This design was run with a modified .lib file in place of the original IHP SG13G2 PDK's. Gate delays, capacitances and power were changed (see the excerpt below), so these are not the results of the original IHP SG13G2. The PDK's .lef, .gds and wire RC files are unchanged.

==> src/rtl/mem_read_arbiter.sv <==
// Round-robin arbiter that funnels NUM_REQ Avalon-MM read requesters onto one
// shared read master and routes each in-order response back to the requester
// that issued it, using a FIFO of granted requester IDs.
//
// Ports:
//   clk, reset            - single clock, synchronous active-high reset
//   s_read/s_address/s_byteenable - per-requester read commands (packed by index)
//   s_waitrequest         - per-requester stall, low only on that requester's accept cycle
//   s_readdata            - response data broadcast to every requester
//   s_readdatavalid       - one-hot response strobe for the owning requester
//   avm_m0_*              - shared Avalon-MM read master
//   o_err                 - sticky: a response arrived with no read outstanding
module mem_read_arbiter #(
  parameter int unsigned NUM_REQ         = 4,
  parameter int unsigned MAX_OUTSTANDING = 8,
  parameter int unsigned ADDR_W          = 32
) (
  input  logic                        clk,
  input  logic                        reset,
  input  logic [NUM_REQ-1:0]          s_read,
  input  logic [NUM_REQ*ADDR_W-1:0]   s_address,
  input  logic [NUM_REQ*2-1:0]        s_byteenable,
  output logic [NUM_REQ-1:0]          s_waitrequest,
  output logic [15:0]                 s_readdata,
  output logic [NUM_REQ-1:0]          s_readdatavalid,
  output logic                        avm_m0_read,
  output logic [ADDR_W-1:0]           avm_m0_address,
  output logic [1:0]                  avm_m0_byteenable,
  input  logic [15:0]                 avm_m0_readdata,
  input  logic                        avm_m0_readdatavalid,
  input  logic                        avm_m0_waitrequest,
  output logic                        o_err
);

  localparam int unsigned IDX_W = (NUM_REQ > 1) ? $clog2(NUM_REQ) : 1;
  localparam int unsigned PTR_W = (MAX_OUTSTANDING > 1) ? $clog2(MAX_OUTSTANDING) : 1;

  // ST_HOLD: a command is stalled by waitrequest, so the grant must not move.
  typedef enum logic {ST_ARB, ST_HOLD} state_t;

  state_t           state, state_nxt;
  logic [IDX_W-1:0] rr_ptr;
  logic [IDX_W-1:0] hold_idx;
  logic [IDX_W-1:0] grant;
  logic [IDX_W-1:0] cand;
  logic             found;
  logic             accept;
  logic             pop;
  logic             rsp_orphan;
  logic             fifo_full;
  logic             fifo_empty;
  logic [PTR_W:0]   wr_ptr, rd_ptr;
  logic [IDX_W-1:0] id_mem [MAX_OUTSTANDING];
  logic [NUM_REQ-1:0] grant_oh;
  logic [NUM_REQ-1:0] head_oh;

  // Occupancy from registered pointers only: a same-cycle pop cannot unblock issue.
  assign fifo_empty = (wr_ptr == rd_ptr);
  assign fifo_full  = (wr_ptr[PTR_W] != rd_ptr[PTR_W]) &&
                      (wr_ptr[PTR_W-1:0] == rd_ptr[PTR_W-1:0]);

  // Grant selection, command issue and lock next-state.
  always_comb begin
    state_nxt = state;
    grant     = rr_ptr;
    cand      = '0;
    found     = 1'b0;
    if (state == ST_HOLD) begin
      grant = hold_idx;
    end else begin
      for (int unsigned k = 0; k < NUM_REQ; k++) begin
        cand = IDX_W'((32'(rr_ptr) + k) % NUM_REQ);
        if (!found && s_read[cand]) begin
          found = 1'b1;
          grant = cand;
        end
      end
    end
    avm_m0_read = s_read[grant] & ~fifo_full & ~reset;
    accept      = avm_m0_read & ~avm_m0_waitrequest;
    if (avm_m0_read && avm_m0_waitrequest) state_nxt = ST_HOLD;
    else                                   state_nxt = ST_ARB;
  end

  // Command mux and per-requester handshake.
  always_comb begin
    avm_m0_address    = s_address[32'(grant)*ADDR_W +: ADDR_W];
    avm_m0_byteenable = s_byteenable[32'(grant)*2 +: 2];
    grant_oh          = NUM_REQ'(1) << grant;
    s_waitrequest     = accept ? ~grant_oh : '1;
  end

  // Response routing to the oldest outstanding ID.
  always_comb begin
    pop             = avm_m0_readdatavalid & ~fifo_empty & ~reset;
    rsp_orphan      = avm_m0_readdatavalid & fifo_empty & ~reset;
    head_oh         = NUM_REQ'(1) << id_mem[rd_ptr[PTR_W-1:0]];
    s_readdatavalid = pop ? head_oh : '0;
    s_readdata      = avm_m0_readdata;
  end

  // State, round-robin pointer, FIFO pointers and error flag.
  always_ff @(posedge clk) begin
    if (reset) begin
      state    <= ST_ARB;
      rr_ptr   <= '0;
      hold_idx <= '0;
      wr_ptr   <= '0;
      rd_ptr   <= '0;
      o_err    <= 1'b0;
    end else begin
      state    <= state_nxt;
      hold_idx <= grant;
      if (accept) begin
        rr_ptr <= (grant == IDX_W'(NUM_REQ - 1)) ? '0 : grant + IDX_W'(1);
        wr_ptr <= wr_ptr + (PTR_W+1)'(1);
      end
      if (pop)        rd_ptr <= rd_ptr + (PTR_W+1)'(1);
      if (rsp_orphan) o_err  <= 1'b1;
    end
  end

  // ID storage; contents are don't-care until written, so no reset.
  always_ff @(posedge clk) begin
    if (accept) id_mem[wr_ptr[PTR_W-1:0]] <= grant;
  end

endmodule

==> config.mk <==
export PLATFORM = ihp-sg13g2
export DESIGN_NAME = mem_read_arbiter
export DESIGN_NICKNAME = d
export VERILOG_FILES = /design/src/rtl/mem_read_arbiter.sv
export SDC_FILE = /design/constraint.sdc
export NUM_CORES = 1
export LEC_CHECK = 0
export BUFFER_PORTS_ARGS = -buffer_cell sg13g2_buf_2
export CORE_MARGIN = 20
export CORE_UTILIZATION = 45
export CTS_CLUSTER_DIAMETER = 80
export DETAILED_ROUTE_END_ITERATION = 16
export LIB_FILES = /design/modified/sg13g2_stdcell_typ_1p20V_25C.lib
export PLACE_DENSITY_LB_ADDON = 0.2
export SETUP_SLACK_MARGIN = 0.15
export SLEW_MARGIN = 20
export SYNTH_ARGS = -nofsm -noshare
export SYNTH_HDL_FRONTEND = slang
export SYNTH_SLANG_ARGS = --single-unit
==> constraint.sdc <==
create_clock -name clk -period 2.3 [get_ports clk]
set_input_delay 0.46 -clock clk [delete_from_list [all_inputs] [get_ports clk]]
set_output_delay 0.46 -clock clk [all_outputs]
set_load 0.05 [all_outputs]
==> ihp-sg13g2_excerpts/config.mk <==
# Some lines of ihp-sg13g2/config.mk
# The design's config.mk overrides what is set with ?=.
export DONT_USE_CELLS += \
sg13g2_lgcp_1 \
sg13g2_sighold \
sg13g2_slgcp_1 \
sg13g2_dfrbp_2
export IO_PLACER_V ?= Metal2
export IO_PLACER_H ?= Metal3
export MIN_ROUTING_LAYER    ?= Metal2
export MAX_ROUTING_LAYER    ?= Metal5
==> ihp-sg13g2_excerpts/tech.lef <==
# Some lines of ihp-sg13g2/lef/sg13g2_tech.lef
LAYER Metal1
  TYPE ROUTING ;
  DIRECTION HORIZONTAL ;
  PITCH 0.42 ;
  WIDTH 0.16 ;
END Metal1
LAYER Metal2
  TYPE ROUTING ;
  DIRECTION VERTICAL ;
  PITCH 0.48 ;
  WIDTH 0.20 ;
END Metal2
LAYER Metal3
  TYPE ROUTING ;
  DIRECTION HORIZONTAL ;
  PITCH 0.42 ;
  WIDTH 0.20 ;
END Metal3
LAYER Metal4
  TYPE ROUTING ;
  DIRECTION VERTICAL ;
  PITCH 0.48 ;
  WIDTH 0.20 ;
END Metal4
LAYER Metal5
  TYPE ROUTING ;
  DIRECTION HORIZONTAL ;
  PITCH 0.42 ;
  WIDTH 0.20 ;
END Metal5
# Some lines of ihp-sg13g2/lef/sg13g2_stdcell.lef
SITE CoreSite
  CLASS CORE ;
  SIZE 0.48 BY 3.78 ;
END CoreSite
==> ihp-sg13g2_excerpts/setRC.tcl <==
# Some lines of ihp-sg13g2/setRC.tcl
# kohm/um and pF/um, for estimates until the routed wires are extracted.
set_layer_rc -layer Metal2 -resistance 2.53519E-03 -capacitance 1.69121E-04
set_layer_rc -layer Metal3 -resistance 1.54329E-03 -capacitance 1.82832E-04
set_layer_rc -layer Metal4 -resistance 6.31424E-04 -capacitance 1.66454E-04
set_layer_rc -layer Metal5 -resistance 6.84051E-04 -capacitance 8.57431E-05
set_wire_rc -signal -resistance 2.07259E-03 -capacitance 1.73072E-04
set_wire_rc -clock -resistance 2.48603E-03 -capacitance 1.44812E-04
==> ihp-sg13g2_excerpts/modified/cells.lib <==
/* modified .lib (not the original values) */
/* Excerpt of the modified library that the flow read. Cells: for some kinds of gate, the type with
   the most instances after synthesis of run 1. Some cells of the worst setup path after synthesis
   of run 1 are included. Some of that path's arcs have their delay table, with only the index
   points near the path's slews and loads. Where several tables fit an arc's edges, the slowest sets
   its delay; tables that set no delay on this path are left out. Further tables are examples, with
   their first few index points only. Other cells, attributes and tables are omitted. */
/* /design/modified/sg13g2_stdcell_typ_1p20V_25C.lib (modified) */
library (sg13g2_stdcell_typ_1p20V_25C) {
  delay_model : table_lookup;
  capacitive_load_unit (1,pf);
  leakage_power_unit : "1pW";
  time_unit : "1ns";
  voltage_unit : "1V";
  nom_voltage : 1.2;
  power_lut_template (POWER_7x7ds1) {
    variable_1 : input_transition_time;
    variable_2 : total_output_net_capacitance;
  }
  lu_table_template (TIMING_DELAY_7x7ds1) {
    variable_1 : input_net_transition;
    variable_2 : total_output_net_capacitance;
  }
  power_lut_template (passive_POWER_7x1ds1) {
    variable_1 : input_transition_time;
  }
  cell (sg13g2_a21oi_1) {
    area : 9.072;
    cell_leakage_power : 123.635;
    pin (Y) {
      direction : "output";
      function : "!((A1*A2)+B1)";
    }
    pin (A1) {
      direction : "input";
      capacitance : 0.00358656;
    }
    pin (A2) {
      direction : "input";
      capacitance : 0.00362889;
    }
    pin (B1) {
      direction : "input";
      capacitance : 0.00342517;
    }
  }
  cell (sg13g2_a22oi_1) {
    area : 10.8486;
    pin (Y) {
      direction : "output";
      function : "!((A1*A2)+(B1*B2))";
      timing () {
        related_pin : "B1";
        timing_sense : negative_unate;
        timing_type : combinational;
        when : "(A1 * !A2)";
        cell_rise (TIMING_DELAY_7x7ds1) {
          index_1 ("0.0186, 0.0966, 0.174");
          index_2 ("0.001, 0.0234");
          values ( \
            "0.0433293, 0.143857", \
            "0.0665711, 0.171173", \
            "0.0824243, 0.197322" \
          );
        }
      }
    }
    pin (A1) {
      direction : "input";
      capacitance : 0.0036933;
    }
    pin (A2) {
      direction : "input";
      capacitance : 0.00368387;
    }
    pin (B1) {
      direction : "input";
      capacitance : 0.00361507;
    }
    pin (B2) {
      direction : "input";
      capacitance : 0.00358831;
    }
  }
  cell (sg13g2_and4_1) {
    area : 14.5152;
    cell_leakage_power : 123.046;
    pin (X) {
      direction : "output";
      function : "(A*B*C*D)";
      timing () {
        related_pin : "A";
        timing_sense : positive_unate;
        timing_type : combinational;
        cell_rise (TIMING_DELAY_7x7ds1) {
          index_1 ("0.0186, 0.0966");
          index_2 ("0.001, 0.0234, 0.039");
          values ( \
            "0.0898886, 0.155354, 0.191352", \
            "0.113649, 0.179656, 0.215591" \
          );
        }
      }
    }
    pin (A) {
      direction : "input";
      capacitance : 0.00289112;
    }
    pin (B) {
      direction : "input";
      capacitance : 0.00304486;
    }
    pin (C) {
      direction : "input";
      capacitance : 0.00303925;
    }
    pin (D) {
      direction : "input";
      capacitance : 0.00304896;
    }
  }
  cell (sg13g2_buf_1) {
    area : 7.2576;
    cell_leakage_power : 127.968;
    pin (X) {
      direction : "output";
      function : "A";
      timing () {
        related_pin : "A";
        timing_sense : positive_unate;
        timing_type : combinational;
        cell_rise (TIMING_DELAY_7x7ds1) {
          index_1 ("0.0186, 0.0966");
          index_2 ("0.0234, 0.039, 0.0648");
          values ( \
            "0.0830268, 0.114402, 0.16619", \
            "0.107444, 0.13887, 0.190577" \
          );
        }
      }
      internal_power () {
        related_pin : "A";
        rise_power (POWER_7x7ds1) {
          index_1 ("0.0186, 0.0966, 0.174");
          index_2 ("0.001, 0.0234");
          values ( \
            "0.00377152, 0.00404212", \
            "0.00359241, 0.00381421", \
            "0.00361749, 0.0037802" \
          );
        }
      }
    }
    pin (A) {
      direction : "input";
      capacitance : 0.00239919;
    }
  }
  cell (sg13g2_buf_4) {
    area : 14.5152;
    pin (X) {
      direction : "output";
      function : "A";
      timing () {
        related_pin : "A";
        timing_sense : positive_unate;
        timing_type : combinational;
        cell_rise (TIMING_DELAY_7x7ds1) {
          index_1 ("0.0186, 0.0966, 0.174");
          index_2 ("0.001, 0.0936");
          values ( \
            "0.0510211, 0.10546", \
            "0.0810446, 0.136335", \
            "0.10229, 0.15936" \
          );
        }
      }
    }
    pin (A) {
      direction : "input";
      capacitance : 0.00392428;
    }
  }
  cell (sg13g2_dfrbpq_1) {
    area : 48.9888;
    cell_leakage_power : 326.73;
    pin (Q) {
      direction : "output";
      function : "IQ";
      timing () {
        related_pin : "CLK";
        timing_sense : non_unate;
        timing_type : rising_edge;
        cell_rise (TIMING_DELAY_7x7ds1) {
          index_1 ("0.0186, 0.0966");
          index_2 ("0.001, 0.0234");
          values ( \
            "0.129739, 0.183891", \
            "0.160923, 0.215553" \
          );
        }
      }
    }
    pin (CLK) {
      direction : "input";
      capacitance : 0.0034621;
      internal_power () {
        rise_power (passive_POWER_7x1ds1) {
          index_1 ("0.0186, 0.0966");
          values ( \
            "0.00706995, 0.00682272" \
          );
        }
      }
    }
    pin (D) {
      direction : "input";
      capacitance : 0.00177452;
    }
    pin (RESET_B) {
      direction : "input";
      capacitance : 0.00635832;
    }
    ff (IQ,IQN) {
      clear : "RESET_B'";
      clocked_on : "CLK";
      next_state : "D";
    }
  }
  cell (sg13g2_inv_1) {
    area : 5.4432;
    cell_leakage_power : 58.593;
    pin (Y) {
      direction : "output";
      function : "!(A)";
      timing () {
        related_pin : "A";
        timing_sense : negative_unate;
        timing_type : combinational;
        cell_rise (TIMING_DELAY_7x7ds1) {
          index_1 ("0.0186, 0.0966, 0.174");
          index_2 ("0.001, 0.0234");
          values ( \
            "0.0125445, 0.0517871", \
            "0.0242984, 0.0777012", \
            "0.0301702, 0.0982283" \
          );
        }
      }
    }
    pin (A) {
      direction : "input";
      capacitance : 0.00392841;
    }
  }
  cell (sg13g2_mux4_1) {
    area : 38.1024;
    cell_leakage_power : 320.833;
    pin (X) {
      direction : "output";
      function : "(A0*(!S0*!S1))+(A1*(S0*!S1))+(A2*(!S0*S1))+(A3*(S0*S1))";
      timing () {
        related_pin : "A0";
        timing_sense : positive_unate;
        timing_type : combinational;
        cell_rise (TIMING_DELAY_7x7ds1) {
          index_1 ("0.0186, 0.0966, 0.174");
          index_2 ("0.001, 0.0234");
          values ( \
            "0.101745, 0.16071", \
            "0.12613, 0.185195", \
            "0.146522, 0.206288" \
          );
        }
      }
      internal_power () {
        related_pin : "S1";
        rise_power (POWER_7x7ds1) {
          index_1 ("0.0186, 0.0966");
          index_2 ("0.001, 0.0234, 0.039");
          values ( \
            "0.00483371, 0.00502819, 0.00505789", \
            "0.00502442, 0.00525998, 0.00527545" \
          );
        }
      }
    }
    pin (A0) {
      direction : "input";
      capacitance : 0.00297717;
    }
    pin (A1) {
      direction : "input";
      capacitance : 0.00295292;
    }
    pin (A2) {
      direction : "input";
      capacitance : 0.00297572;
    }
    pin (A3) {
      direction : "input";
      capacitance : 0.00304181;
    }
    pin (S0) {
      direction : "input";
      capacitance : 0.00882619;
    }
    pin (S1) {
      direction : "input";
      capacitance : 0.00536931;
    }
  }
  cell (sg13g2_nand2_1) {
    area : 7.2576;
    pin (Y) {
      direction : "output";
      function : "!(A*B)";
      timing () {
        related_pin : "B";
        timing_sense : negative_unate;
        timing_type : combinational;
        cell_rise (TIMING_DELAY_7x7ds1) {
          index_1 ("0.0966, 0.174");
          index_2 ("0.001, 0.0234");
          values ( \
            "0.0386551, 0.09877", \
            "0.048794, 0.124394" \
          );
        }
      }
    }
    pin (A) {
      direction : "input";
      capacitance : 0.00372285;
    }
    pin (B) {
      direction : "input";
      capacitance : 0.00384177;
    }
  }
  cell (sg13g2_nand3_1) {
    area : 9.072;
    cell_leakage_power : 90.6722;
    pin (Y) {
      direction : "output";
      function : "!(A*B*C)";
      timing () {
        related_pin : "A";
        timing_sense : negative_unate;
        timing_type : combinational;
        cell_fall (TIMING_DELAY_7x7ds1) {
          index_1 ("0.0966, 0.174");
          index_2 ("0.039, 0.0648, 0.108");
          values ( \
            "0.229899, 0.343839, 0.534321", \
            "0.257353, 0.371506, 0.562043" \
          );
        }
      }
    }
    pin (A) {
      direction : "input";
      capacitance : 0.0037149;
    }
    pin (B) {
      direction : "input";
      capacitance : 0.00388224;
    }
    pin (C) {
      direction : "input";
      capacitance : 0.00384313;
    }
  }
  cell (sg13g2_nand4_1) {
    area : 10.8864;
    pin (Y) {
      direction : "output";
      function : "!(A*B*C*D)";
      timing () {
        related_pin : "B";
        timing_sense : negative_unate;
        timing_type : combinational;
        cell_fall (TIMING_DELAY_7x7ds1) {
          index_1 ("0.0966, 0.174, 0.3294");
          index_2 ("0.001, 0.0234");
          values ( \
            "0.0718573, 0.208106", \
            "0.0854966, 0.23058", \
            "0.105204, 0.271453" \
          );
        }
      }
    }
    pin (A) {
      direction : "input";
      capacitance : 0.00370363;
    }
    pin (B) {
      direction : "input";
      capacitance : 0.00388334;
    }
    pin (C) {
      direction : "input";
      capacitance : 0.0039075;
    }
    pin (D) {
      direction : "input";
      capacitance : 0.00386915;
    }
  }
  cell (sg13g2_nor2_1) {
    area : 7.2576;
    cell_leakage_power : 53.9003;
    pin (Y) {
      direction : "output";
      function : "!(A+B)";
      timing () {
        related_pin : "A";
        timing_sense : negative_unate;
        timing_type : combinational;
        cell_rise (TIMING_DELAY_7x7ds1) {
          index_1 ("0.0186, 0.0966, 0.174");
          index_2 ("0.001, 0.0234, 0.039");
          values ( \
            "0.0314609, 0.129688, 0.197022", \
            "0.049208, 0.15303, 0.220591", \
            "0.058851, 0.173397, 0.241819" \
          );
        }
      }
    }
    pin (A) {
      direction : "input";
      capacitance : 0.00377044;
    }
    pin (B) {
      direction : "input";
      capacitance : 0.00361963;
    }
  }
  cell (sg13g2_o21ai_1) {
    area : 9.072;
    cell_leakage_power : 127.906;
    pin (Y) {
      direction : "output";
      function : "!((A1+A2)*B1)";
      timing () {
        related_pin : "A1";
        timing_sense : negative_unate;
        timing_type : combinational;
        cell_rise (TIMING_DELAY_7x7ds1) {
          index_1 ("0.0186, 0.0966, 0.174");
          index_2 ("0.001, 0.0234");
          values ( \
            "0.0334207, 0.111813", \
            "0.0476741, 0.128016", \
            "0.056942, 0.141882" \
          );
        }
      }
    }
    pin (A1) {
      direction : "input";
      capacitance : 0.00333783;
    }
    pin (A2) {
      direction : "input";
      capacitance : 0.00330719;
    }
    pin (B1) {
      direction : "input";
      capacitance : 0.00317753;
    }
  }
  cell (sg13g2_or2_1) {
    area : 9.072;
    pin (X) {
      direction : "output";
      function : "(A+B)";
      timing () {
        related_pin : "A";
        timing_sense : positive_unate;
        timing_type : combinational;
        cell_fall (TIMING_DELAY_7x7ds1) {
          index_1 ("0.0186, 0.0966");
          index_2 ("0.001, 0.0234");
          values ( \
            "0.0862373, 0.14636", \
            "0.113542, 0.174429" \
          );
        }
      }
    }
    pin (A) {
      direction : "input";
      capacitance : 0.00286375;
    }
    pin (B) {
      direction : "input";
      capacitance : 0.00266466;
    }
  }
  cell (sg13g2_or4_1) {
    area : 14.5152;
    cell_leakage_power : 125.35;
    pin (X) {
      direction : "output";
      function : "(A+B+C+D)";
    }
    pin (A) {
      direction : "input";
      capacitance : 0.00300191;
    }
    pin (B) {
      direction : "input";
      capacitance : 0.00289669;
    }
    pin (C) {
      direction : "input";
      capacitance : 0.00285869;
    }
    pin (D) {
      direction : "input";
      capacitance : 0.00276346;
    }
  }
  cell (sg13g2_tiehi) {
    area : 7.2576;
    cell_leakage_power : 56.9048;
    pin (L_HI) {
      direction : "output";
      function : "1";
    }
  }
  cell (sg13g2_xnor2_1) {
    area : 14.5152;
    cell_leakage_power : 220.087;
    pin (Y) {
      direction : "output";
      function : "!(A^B)";
      timing () {
        related_pin : "A";
        timing_sense : non_unate;
        timing_type : combinational;
        cell_rise (TIMING_DELAY_7x7ds1) {
          index_1 ("0.0186, 0.0966");
          index_2 ("0.001, 0.0234, 0.039");
          values ( \
            "0.0522203, 0.178958, 0.265293", \
            "0.0786603, 0.20984, 0.296524" \
          );
        }
      }
    }
    pin (A) {
      direction : "input";
      capacitance : 0.00556557;
    }
    pin (B) {
      direction : "input";
      capacitance : 0.00503743;
    }
  }
}
# results with the modified .lib
# [Word level (Yosys, flattened, before mapping)]
# Memory sizes are Yosys's and may differ from the RTL's. A register that Yosys moved wholly into a read port is not among the register bits.
# Cells that the tools add are included.
[op_classes] n_addsub=6 n_lt_le_gt_ge=5 n_eq_ne=4 n_shift=4 n_mux=28 n_bitwise=12 reduce_logical=8
[ops] cell="$shiftx 128x8->32" n=1
[ops] cell="$lt 2x3->1 const B" n=5
[ops] cell="$mux 1" n=14
[ops] cell="$bmux 1 s2" n=5
[ops] cell="$mux 2" n=5
[ops] cell="$add 4x1->4 const B" n=2
[ops] cell="$mux 4" n=2
[ops] cell="$shiftx 8x4->2" n=1
[ops] cell="$shl 1x2->4 const A" n=2
[ops] cell="$and 1x1->1" n=7
[ops] cell="$mux 3" n=2
[ops] cell="$logic_and 1x1->1" n=5
[ops] cell="$add 2x1->2 const B" n=2
[ops] cell="$add 2x2->2 const B" n=2
[ops] cell="$eq 4x4->1" n=1
[ops] cell="$not 1->1" n=4
[ops] cell="$not 4->4" n=1
[ops] cell="$eq 3x3->1" n=1
[ops] cell="$logic_not 1->1" n=3
[ops] cell="$eq 2x2->1 const B" n=1
[ops] cell="$ne 1x1->1" n=1
[word_totals] reg_bits=14 ram_bits=16 in_bits=160 output_inout_bits=60 wordCells=74 mem_count=1
[mem_list] memory="id_mem" words=8 word_bits=2 rd=1 rd_ports_with_merged_regs=1 write_ports=1 line="53" text="logic [IDX_W-1:0] id_mem [MAX_OUTSTANDING];"

# [Logic depth before layout (Yosys ltp)]
# Gate-level depths: netlist of run 1.
[depth] ltp_word=23 depth_mapped=7 mapped_depth_nobuf=5

# [Worst setup path before layout of run 1]
# No wires, ideal clock.
[synth_timing] kind="input -> output" from="input port s_read[0]" to="output port s_waitrequest[1]" t_arrival_ps=1310 path_slack_ps=530 cell_stages=7 n_path_buf=2 path_cell_list="or2_1 > a22oi_1 > nand4_1 > nand2_1 > buf_4 > buf_1 > nand3_1"
[synth_via] elab_chain_cells=22
[synth_rtl] element="from (decl)" line="20" text="input logic [NUM_REQ-1:0] s_read,"
[synth_rtl] element="$bmux 1 s2" line="73" text="if (!found && s_read[cand]) begin"
[synth_rtl] element="$mux 1 (not written as such)" line="73"
[synth_rtl] element="$mux 1" line="73"
[synth_rtl] element="$mux 1" line="68" text="if (state == ST_HOLD) begin"
[synth_rtl] element="$logic_not 1->1" line="73"
[synth_rtl] element="$logic_and 1x1->1" line="73"
[synth_rtl] element="$mux 1" line="73"
[synth_rtl] element="$mux 1" line="68"
[synth_rtl] element="(+5 left out)"
[synth_rtl] element="$logic_and 1x1->1" line="73"
[synth_rtl] element="$mux 2" line="73"
[synth_rtl] element="$mux 2" line="68"
[synth_rtl] element="$bmux 1 s2" line="79" text="avm_m0_read = s_read[grant] & ~fifo_full & ~reset;"
[synth_rtl] element="$mux 1 (not written as such)" line="79"
[synth_rtl] element="$and 1x1->1 (2 in a row)" line="79"
[synth_rtl] element="$and 1x1->1" line="80" text="accept = avm_m0_read & ~avm_m0_waitrequest;"
[synth_rtl] element="$mux 4 (*)" line="90" text="s_waitrequest = accept ? ~grant_oh : '1;"
[synth_rtl] element="to (decl)" line="23" text="output logic [NUM_REQ-1:0] s_waitrequest,"
# Every way passes the cells marked *; elsewhere a longest branch is shown, timed or not. The select of a mux whose other input is x is not followed.

# [Final worst setup path of run 1]
[layout_timing] from="input port s_read[3]" to="output port avm_m0_address[5]"
[layout_via] elab_chain_cells=17
[layout_rtl] element="$bmux 1 s2" line="73"
[layout_rtl] element="$mux 1 (not written as such)" line="73"
[layout_rtl] element="$mux 1" line="73"
[layout_rtl] element="$mux 1" line="68"
[layout_rtl] element="$logic_not 1->1" line="73"
[layout_rtl] element="$logic_and 1x1->1" line="73"
[layout_rtl] element="$mux 1" line="73"
[layout_rtl] element="$mux 1" line="68"
[layout_rtl] element="$logic_not 1->1" line="73"
[layout_rtl] element="$logic_and 1x1->1" line="73"
[layout_rtl] element="$mux 1" line="73"
[layout_rtl] element="$mux 1" line="68"
[layout_rtl] element="$logic_not 1->1" line="73"
[layout_rtl] element="$logic_and 1x1->1" line="73"
[layout_rtl] element="$mux 2 (*)" line="73"
[layout_rtl] element="$mux 2 (*)" line="68"
[layout_rtl] element="$shiftx 128x8->32 (*)" line="87" text="avm_m0_address = s_address[32'(grant)*ADDR_W +: ADDR_W];"
[layout_rtl] element="to (decl)" line="27" text="output logic [ADDR_W-1:0] avm_m0_address,"
# Marked as above.

# [Cells and area after synthesis of run 1, for the excerpt's cell types]
[synth_cells_by_type] lib_cell="mux4_1" n=37 total_area_um2=1409.8
[synth_cells_by_type] lib_cell="dfrbpq_1" n=33 total_area_um2=1616.6
[synth_cells_by_type] lib_cell="buf_1" n=26 total_area_um2=188.7
[synth_cells_by_type] lib_cell="nor2_1" n=19 total_area_um2=137.9
[synth_cells_by_type] lib_cell="nand3_1" n=11 total_area_um2=99.8
[synth_cells_by_type] lib_cell="inv_1" n=11 total_area_um2=59.9
[synth_cells_by_type] lib_cell="nand2_1" n=10 total_area_um2=72.6
[synth_cells_by_type] lib_cell="o21ai_1" n=8 total_area_um2=72.6
[synth_cells_by_type] lib_cell="xnor2_1" n=6 total_area_um2=87.1
[synth_cells_by_type] lib_cell="and4_1" n=5 total_area_um2=72.6
[synth_cells_by_type] lib_cell="or4_1" n=5 total_area_um2=72.6
[synth_cells_by_type] lib_cell="a21oi_1" n=5 total_area_um2=45.4
[synth_cells_by_type] lib_cell="nand4_1" n=4 total_area_um2=43.5
[synth_cells_by_type] lib_cell="or2_1" n=4 total_area_um2=36.3
[synth_cells_by_type] lib_cell="buf_4" n=2 total_area_um2=29.0
[synth_cells_by_type] lib_cell="a22oi_1" n=1 total_area_um2=10.8
[synth_cells_by_type] lib_cell="tiehi" n=1 total_area_um2=7.3
[synth_cells_by_type] lib_cell="other types (14)" n=69 total_area_um2=968.9
[synth_cells_by_type] lib_cell="all cells" n=257 total_area_um2=5031.3

# [Cell delays on the worst setup path before layout of run 1]
# No wires, ideal clock.
[synth_path_start] kind="input -> output" port_arrival_ns=0.4600
[synth_arcs] lib_cell="or2_1" arc="A->X" edges="fall->fall" input_slew_ns=0.0000 load_pF=0.0034 arc_delay_ns=0.0863 t_out_ns=0.5463
[synth_arcs] lib_cell="a22oi_1" arc="B1->Y" edges="fall->rise" input_slew_ns=0.0270 load_pF=0.0109 arc_delay_ns=0.0902 t_out_ns=0.6365
[synth_arcs] lib_cell="nand4_1" arc="B->Y" edges="rise->fall" input_slew_ns=0.0989 load_pF=0.0104 arc_delay_ns=0.1298 t_out_ns=0.7663
[synth_arcs] lib_cell="nand2_1" arc="B->Y" edges="fall->rise" input_slew_ns=0.1142 load_pF=0.0041 arc_delay_ns=0.0497 t_out_ns=0.8161
[synth_arcs] lib_cell="buf_4" arc="A->X" edges="rise->rise" input_slew_ns=0.0359 load_pF=0.0722 arc_delay_ns=0.0997 t_out_ns=0.9158
[synth_arcs] lib_cell="buf_1" arc="A->X" edges="rise->rise" input_slew_ns=0.0626 load_pF=0.0320 arc_delay_ns=0.1142 t_out_ns=1.0299
[synth_arcs] lib_cell="nand3_1" arc="A->Y" edges="rise->fall" input_slew_ns=0.0998 load_pF=0.0500 arc_delay_ns=0.2796 t_out_ns=1.3095
[synth_capture] t_arrival_ns=1.3095 required_ns=1.8400 path_slack_ns=0.5305

# results with the modified .lib
==> metrics.cfg, run 1 <==
[run_status]
status = finished, final reports clean

[route]
viasPerCell = 5.81
wirelength_um = 15900
num_vias = 2771
wl_per_cell_um = 33.3
antenna_left = 0
drtIter0Drc = 223
drcViolationCount = 0
drt_pass1_iterations = 4

[placement]
gp_routability_congestion = 0.697
dp_hpwl_um = 13900
placed_cell_area_um2 = 6760
portBuffers = 187

[global_route]
grt_max_degree = 9
grt_pass1_vias = 2938
grt_antenna_before_repair = 0
grt_pass1_wl_um = 23200
track_usage_pct = 10.1
overflow = 0

[clock_network]
cts_tree = done
clock_sinks = 33
worstSkewPairLatency_ps = 160
cts_setup_buffers = 0
cts_root_buf = buf_4
clk_pin_slew_ps = 30
cts_max_level = 3
cts_resized = 0
hold_buffers = 0
cts_inserted_buffers = 9
clock_path_buffers = 2

[floorplanning]
io_pins = 220
die_w_um = 146
initial_core_util_pct = 46.9
die_height_um = 146
core.rowCount = 27
placeableCoreArea_um2 = 10700
taps = 0
die_area_um2 = 21200

[final_layout]
final_nets = 632
final_area_um2 = 6930
final_layout_size_suffix_gt1_share_pct = 42.1
fill_cells = 565
utilization_pct = 64.6
num_antenna_cells = 0
area_growth_pct = 37.7

[sta]
fin_crit_sh_pct = 86.2
max_slew_margin_pct = 84.0
finalSetupViolations = 0
finalCriticalPeriod_ps = 1980
grt_setup_unrepaired = false
report.final.slew_viol_count = 0
fmax_mhz = 504
setup_tns_ps = 0
drv_fanout = 0
tightest_slew_ps = 401
fin_skew_ps = 3.86
holdWs_ps = 231
hold_viol = 0

[synth]
ys_warn_count = 1
syn_area_um2 = 5030
yosys.area.top_type_share_pct = 32.1
synth.most_common_cell = mux4_1
yosysTopAreaCell = dfrbpq_1
synth_common_cells = mux4_1 (37), dfrbpq_1 (33), buf_1 (26)
syn-instance-count = 257
synth_area_leaders = dfrbpq_1 (32%), mux4_1 (28%), mux2_1 (7.6%), buf_1 (3.8%), nor2_1 (2.7%)
yosysSeqAreaShare_pct = 32.1
syn_avg_cell_area_um2 = 19.6
yosys_most_used_dff = dfrbpq_1
yosys_register_bits = 33
yosys.cell_types.count = 31

[worst_setup_path]
startpoint_type = input pin
crit_top_cell = buf_2
crit_slowest_cell = and2_1
cp-end-kind = output pin
max_stage_delay_ps = 180
worst-path-max-fanout = 8
crit_arrival_ps = 1520
crit_required_ps = 1840
path_class = in2out
crit_path_cell_trace = buf_2, nor3_1, or3_1, nand4_1, and2_1, buf_1, buf_2, mux4_1, buf_2

[job]
cap_violations = 0

[power_and_ir_drop]
powerDensity_nw_per_um2 = 243
ir_worst_vdd_mv = 1.79
p_leak_nw = 264

[min_path]
hp-class = reg2reg

## placed cells by master, fill, tap and decap left out, drive strengths merged
master	instances
buf	215
or2	4
a21o	1
a22oi	1
and2	4
nand4	4
nor4	6
mux4	37
inv	18
nand2b	5
tiehi	33
a221oi	2
nor2	19
or4	5
nor2b	8
nor3	7
or3	2
o21ai	8
a21oi	5
xnor2	6
xor2	6
and3	1
nand3	11
nand2	10
and4	5
dfrbpq	33
mux2	21
## final timing paths
path / startpoint / to / slack, ps / depth (start not counted)
worst max-delay path: s_read[3] / avm_m0_address[5] / 320 / 9
worst max register to register: wr_ptr[0] / id_mem[0][0] / 990 / 5
worst min-delay path: o_err / o_err / 230 / 2
worst min register to register: o_err / o_err / 230 / 2
## registers in the layout (all words and copies together), names as in the netlist, named ones only
signal	flops
hold_idx	2
id_mem	16
o_err	1
rd_ptr	4
rr_ptr	2
state	1
wr_ptr	4
## per-layer routing
metal	GRT usage [%]	wire, um	up-vias
Metal1	-	-	1416
Metal2	24.7	8190	1282
Metal3	16.2	7130	73
Metal4	0.736	551	0
Metal5	0	0	-
## through the flow
| stage | setup WS [ps] | cells | power (W) |
|---|---|---|---|
| after floorplan | 530 | 289 | 0.00123 |
| after global placement | 354 | 461 | 0.00141 |
| after detailed placement | 318 | 461 | 0.00143 |
| after CTS | 316 | 477 | 0.00170 |
| after global routing | 190 | 477 | 0.00178 |
| final | 317 | 477 | 0.00169 |
## critical path: cells and delay by family
family / cells / cell delay, ps
multiplexers: 1 / 100
AND/OR/NAND/NOR: 4 / 520
buffers and inverters: 4 / 430
## final cells by class
class / instances / area [um^2] / area share [%]
tie cells: 33 / 240 / 3.46
flip-flops and latches: 33 / 1620 / 23.3
multi-input cells: 178 / 3000 / 43.3
inverters: 11 / 59.9 / 0.864
repair buffers: 206 / 1840 / 26.6
clock buffers: 9 / 131 / 1.89
clock inverters: 7 / 38.1 / 0.550
## kinds of logic (layout without fill, tap and decap cells)
logic type | count (synthesis) | after routing | share of synthesized area, %
AO/OA/AOI/OAI | 17 | 17 | 3.39
XOR/XNOR | 12 | 12 | 3.46
buffers and inverters | 45 | 233 | 8.04
flip-flops | 33 | 33 | 32.1
multiplexers | 58 | 58 | 35.6
other | 1 | 33 | 0.144
AND/OR/NAND/NOR | 91 | 91 | 17.2
## power breakdown
group	switching, W	internal, W
combinational	0.000530	0.000292
sequential	0.0000399	0.000559
clock	0.000164	0.000102
total	0.000733	0.000953
Power figures use the tool's default switching activity.
==> run 2, diff against run 1 <==
--- a/config.mk
+++ b/config.mk
@@ -6,8 +6,10 @@
 export NUM_CORES = 1
 export LEC_CHECK = 0
 export BUFFER_PORTS_ARGS = -buffer_cell sg13g2_buf_2
+export CELL_PAD_IN_SITES_DETAIL_PLACEMENT = 1
+export CELL_PAD_IN_SITES_GLOBAL_PLACEMENT = 1
 export CORE_MARGIN = 20
-export CORE_UTILIZATION = 45
+export CORE_UTILIZATION = 36
 export CTS_CLUSTER_DIAMETER = 80
 export DETAILED_ROUTE_END_ITERATION = 16
 export LIB_FILES = /design/modified/sg13g2_stdcell_typ_1p20V_25C.lib
# results with the modified .lib
==> metrics.cfg, run 2 (synthesized netlist as in run 1, its figures left out) <==
[run_status]
status = finished, final reports clean

[power_and_ir_drop]
ir_worst_vdd_mv = 2.77
p_leak_nw = 378
power_w = 0.00170
powerDensity_nw_per_um2 = 244

[clock_network]
clock_path_buffers = 2
cts_inserted_buffers = 9
cts_resized = 0
cts_tree = done
cts_root_buf = buf_4
worstSkewPairLatency_ps = 150
hold_buffers = 0
clock_sinks = 33
clk_pin_slew_ps = 30
cts_max_level = 3

[worst_setup_path]
startpoint_type = input pin
path_buf_inv = 4
crit_path_cell_trace = buf_2, or2_1, a22oi_1, nand4_1, buf_2, nand2_1, buf_1, mux4_1, buf_2
max_stage_delay_ps = 260
cp-end-kind = output pin
crit_required_ps = 1840
worst-path-max-fanout = 8
crit_arrival_ps = 1580
path_class = in2out
crit_top_cell = buf_2
ff2ff_setup_slack_ps = 1000
crit_slowest_cell = buf_1
critPathTopFamily = buffers and inverters

[sta]
fin_crit_sh_pct = 88.6
fmax_mhz = 491
finalSetupViolations = 0
max_slew_margin_pct = 81.8
report.final.slew_viol_count = 0
fin_skew_ps = 2.81
grt_setup_unrepaired = false
finalCriticalPeriod_ps = 2040
tightest_slew_ps = 456
setup_tns_ps = 0
hold_viol = 0
drv_fanout = 0

[min_path]
hp-class = reg2reg

[route]
num_vias = 2756
drcViolationCount = 0
drtIter0Drc = 136
route.metal3.wl_um = 7540
wl_per_cell_um = 35.8
wl_metal2_um = 9460
wirelength_um = 17200
wl_metal4_um = 227
drt_pass1_iterations = 4
antenna_left = 0
viasPerCell = 5.73

[floorplanning]
core.rowCount = 30
io_pins = 220
die_w_um = 158
die_area_um2 = 25000
placeableCoreArea_um2 = 13300
die_height_um = 158
initial_core_util_pct = 37.7
taps = 0

[final_layout]
final_nets = 636
ff_latch_area_um2 = 1620
final_common_cell = buf_2
utilization_pct = 52.2
area_growth_pct = 38.4
final_cell_mix = buf_2 (190), mux4_1 (37), dfrbpq_1 (33), tiehi (33), mux2_1 (21)
multiInputGateArea_um2 = 3000
largest_reg_flops = 16
num_antenna_cells = 0
fill_cells = 924
final_layout_size_suffix_gt1_share_pct = 41.8
final_cell_count_no_fill = 481

[global_route]
grt_antenna_before_repair = 0
track_usage_pct = 9.03
grt_pass1_vias = 3111
grt_pass1_wl_um = 24100
overflow = 0
grt_max_degree = 9

[placement]
portBuffers = 187
gp_routability_congestion = 0.699
dp_hpwl_um = 15300
dp_cells = 463

[job]
cap_violations = 0

[run 2: cell types whose count changed in the layout (fill, tap and decap cells not counted)]
cell   change
buf_4      +1
buf_1      +4
buf_2      -1
[run 2: tightest hold or removal path: stages (launching register included)]
cell and delay (ps):
dfrbpq_1 150, a21oi_1 40, nor2_1 20
[run 2: layout make-up]
cell class / instances / area share (%)
clock buffers: 9 / 1.88
clock inverters: 7 / 0.547
inverters: 11 / 0.860
multi-input cells: 178 / 43.1
flip-flops and latches: 33 / 23.2
tie cells: 33 / 3.44
repair buffers: 210 / 26.9
[run 2: metal layers]
metal   GRT usage [%]  up-vias  part of all wire (%)
Metal5              0        -                     0
Metal2           21.5     1292                    55
Metal3           15.1       38                    44
Metal1              -     1426                     -
Metal4          0.186        0                   1.3
[run 2: power breakdown]
group | internal, W | switching (W)
sequential | 0.000559 | 0.0000409
combinational | 0.000295 | 0.000534
clock | 0.000102 | 0.000166
[run 2: timing repair]
action	4_1_cts	5_1_grt
setup buffers	0	2
endpoints found under the setup margin	0	13
endpoints found under the hold margin	0	0
[run 2: through the flow]
| step | hold slack, ps | cell area [um^2] | setup slack (ps) |
|---|---|---|---|
| floorplan | 238 | 5260 | 530 |
| global placement | 224 | 6780 | 271 |
| detailed placement | 236 | 6780 | 229 |
| CTS | 243 | 6950 | 225 |
| global route | 260 | 6960 | 198 |
| finish | 238 | 6960 | 262 |
[run 2: final timing paths]
kind	startpoint	to	depth (start not counted)
setup reg to reg	wr_ptr[0]	id_mem[0][1]	5
hold reg to reg	o_err	o_err	2
setup / recovery	s_read[0]	avm_m0_address[30]	9
hold / removal	o_err	o_err	2
==> run 3, diff against run 2 <==
--- a/config.mk
+++ b/config.mk
@@ -5,6 +5,7 @@
 export SDC_FILE = /design/constraint.sdc
 export NUM_CORES = 1
 export LEC_CHECK = 0
+export ABC_CLOCK_PERIOD_IN_PS = 2300
 export BUFFER_PORTS_ARGS = -buffer_cell sg13g2_buf_2
 export CELL_PAD_IN_SITES_DETAIL_PLACEMENT = 1
 export CELL_PAD_IN_SITES_GLOBAL_PLACEMENT = 1
@@ -14,8 +15,9 @@
 export DETAILED_ROUTE_END_ITERATION = 16
 export LIB_FILES = /design/modified/sg13g2_stdcell_typ_1p20V_25C.lib
 export PLACE_DENSITY_LB_ADDON = 0.2
+export RECOVER_POWER = 25
 export SETUP_SLACK_MARGIN = 0.15
-export SLEW_MARGIN = 20
+export SLEW_MARGIN = 15
 export SYNTH_ARGS = -nofsm -noshare
 export SYNTH_HDL_FRONTEND = slang
 export SYNTH_SLANG_ARGS = --single-unit
# results with the modified .lib
==> metrics.cfg, run 3 (synthesized netlist as in run 1, its figures left out) <==
[route]
antenna_left = 0
wl_per_cell_um = 35.8
num_vias = 2755
drtIter0Drc = 139
viasPerCell = 5.73
wirelength_um = 17200
drcViolationCount = 0
drt_pass1_iterations = 4

[clock_network]
cts_inserted_buffers = 9
worstSkewPairLatency_ps = 160
cts_root_buf = buf_4
cts_resized = 0
clk_pin_slew_ps = 30
cts_max_level = 3
clock_sinks = 33
cts_tree = done
clock_path_buffers = 2

[min_path]
hp-class = reg2reg

[worst_setup_path]
crit_required_ps = 1840
cp-end-kind = output pin
path_class = in2out
worst-path-max-fanout = 8
crit_path_cell_trace = buf_1, or2_1, a22oi_1, nand4_1, buf_2, nand2_1, buf_1, mux4_1, buf_2
startpoint_type = input pin
path_buf_inv = 4
critPathTopFamily = buffers and inverters
crit_arrival_ps = 1600
crit_slowest_cell = buf_1
max_stage_delay_ps = 260

[final_layout]
final_layout_size_suffix_gt1_share_pct = 41.0
final_nets = 636
final_cell_mix = buf_2 (187), mux4_1 (37), dfrbpq_1 (33), tiehi (33), buf_1 (22)
ff_latch_area_um2 = 1620
area_growth_pct = 38.1
num_antenna_cells = 0
multiInputGateArea_um2 = 2990
final_common_cell = buf_2
fill_cells = 924
largest_reg_flops = 16

[sta]
fmax_mhz = 486
setup_tns_ps = 0
finalSetupViolations = 0
report.final.slew_viol_count = 0
fin_skew_ps = 3.37
tightest_slew_ps = 456
drv_fanout = 0
hold_viol = 0
holdWs_ps = 237
fin_crit_sh_pct = 89.5
finalCriticalPeriod_ps = 2060
max_slew_margin_pct = 81.8
grt_setup_unrepaired = false

[global_route]
grt_use_metal3_pct = 15.1
use_metal2_pct = 21.5
grt_pass1_vias = 3111
overflow = 0
top_usage_layer = Metal2
grt_max_degree = 9
gr-usage-metal4_pct = 0.186
grt_antenna_before_repair = 0
track_usage_pct = 9.03
grt_pass1_wl_um = 24100

[floorplanning]
placeableCoreArea_um2 = 13300
io_pins = 220
initial_core_util_pct = 37.7
core.rowCount = 30
die_height_um = 158
die_area_um2 = 25000
die_w_um = 158
taps = 0

[placement]
gp_routability_congestion = 0.699
portBuffers = 187
dp_hpwl_um = 15300

[power_and_ir_drop]
powerDensity_nw_per_um2 = 244
ir_worst_vdd_mv = 2.47
p_leak_nw = 379

[run_status]
status = finished, final reports clean

[job]
cap_violations = 0

==> run 3: through the flow <==
stage	setup WS, ps	instances	util [%]	area (um^2)	power [W]
5_1_grt	166	481	52.1	6950	0.00179
6_report	241	481	52.1	6950	0.00170
3_3_place_gp	271	463	50.8	6780	0.00142
4_1_cts	225	479	52.1	6950	0.00171
3_5_place_dp	229	463	50.8	6780	0.00144
2_1_floorplan	530	289	-	5260	0.00123
==> run 3: power by group <==
| group | switching, W | internal, W |
|---|---|---|
| combinational | 0.000534 | 0.000294 |
| clock | 0.000166 | 0.000102 |
| sequential | 0.0000412 | 0.000559 |
| total | 0.000742 | 0.000955 |
==> run 3: final cells by class <==
class	count	area share, %
inverter	11	0.862
clock buffer	9	1.88
timing repair buffer	210	26.9
tie	33	3.45
multi-input combinational	178	43.1
clock inverter	7	0.548
sequential	33	23.3
==> run 3: per-layer routing <==
| metal | vias to the layer above | wire length, um |
|---|---|---|
| Metal3 | 38 | 7540 |
| Metal1 | 1426 | - |
| Metal5 | - | 0 |
| Metal4 | 0 | 236 |
| Metal2 | 1291 | 9440 |
==> run 3: final timing paths <==
check             startpoint  depth (start not counted)                  to  slack (ps)
setup / recovery   s_read[0]                          9  avm_m0_address[22]         240
hold / removal         o_err                          2               o_err         240
setup reg to reg   wr_ptr[0]                          6        id_mem[5][0]         920
hold reg to reg        o_err                          2               o_err         240
==> run 3: worst register-to-register path: stages (launching register included) <==
cell and delay [ps]:
dfrbpq_1 250, xor2_1 170, nor4_1 80, nor4_1 320, buf_1 150, and4_1 180, mux2_1 130
==> run 3: timing repair <==
| action | 4_1_cts | 5_1_grt |
|---|---|---|
| setup endpoints to repair | 0 | 13 |
| setup buffers | 0 | 2 |
| hold buffers | 0 | 0 |
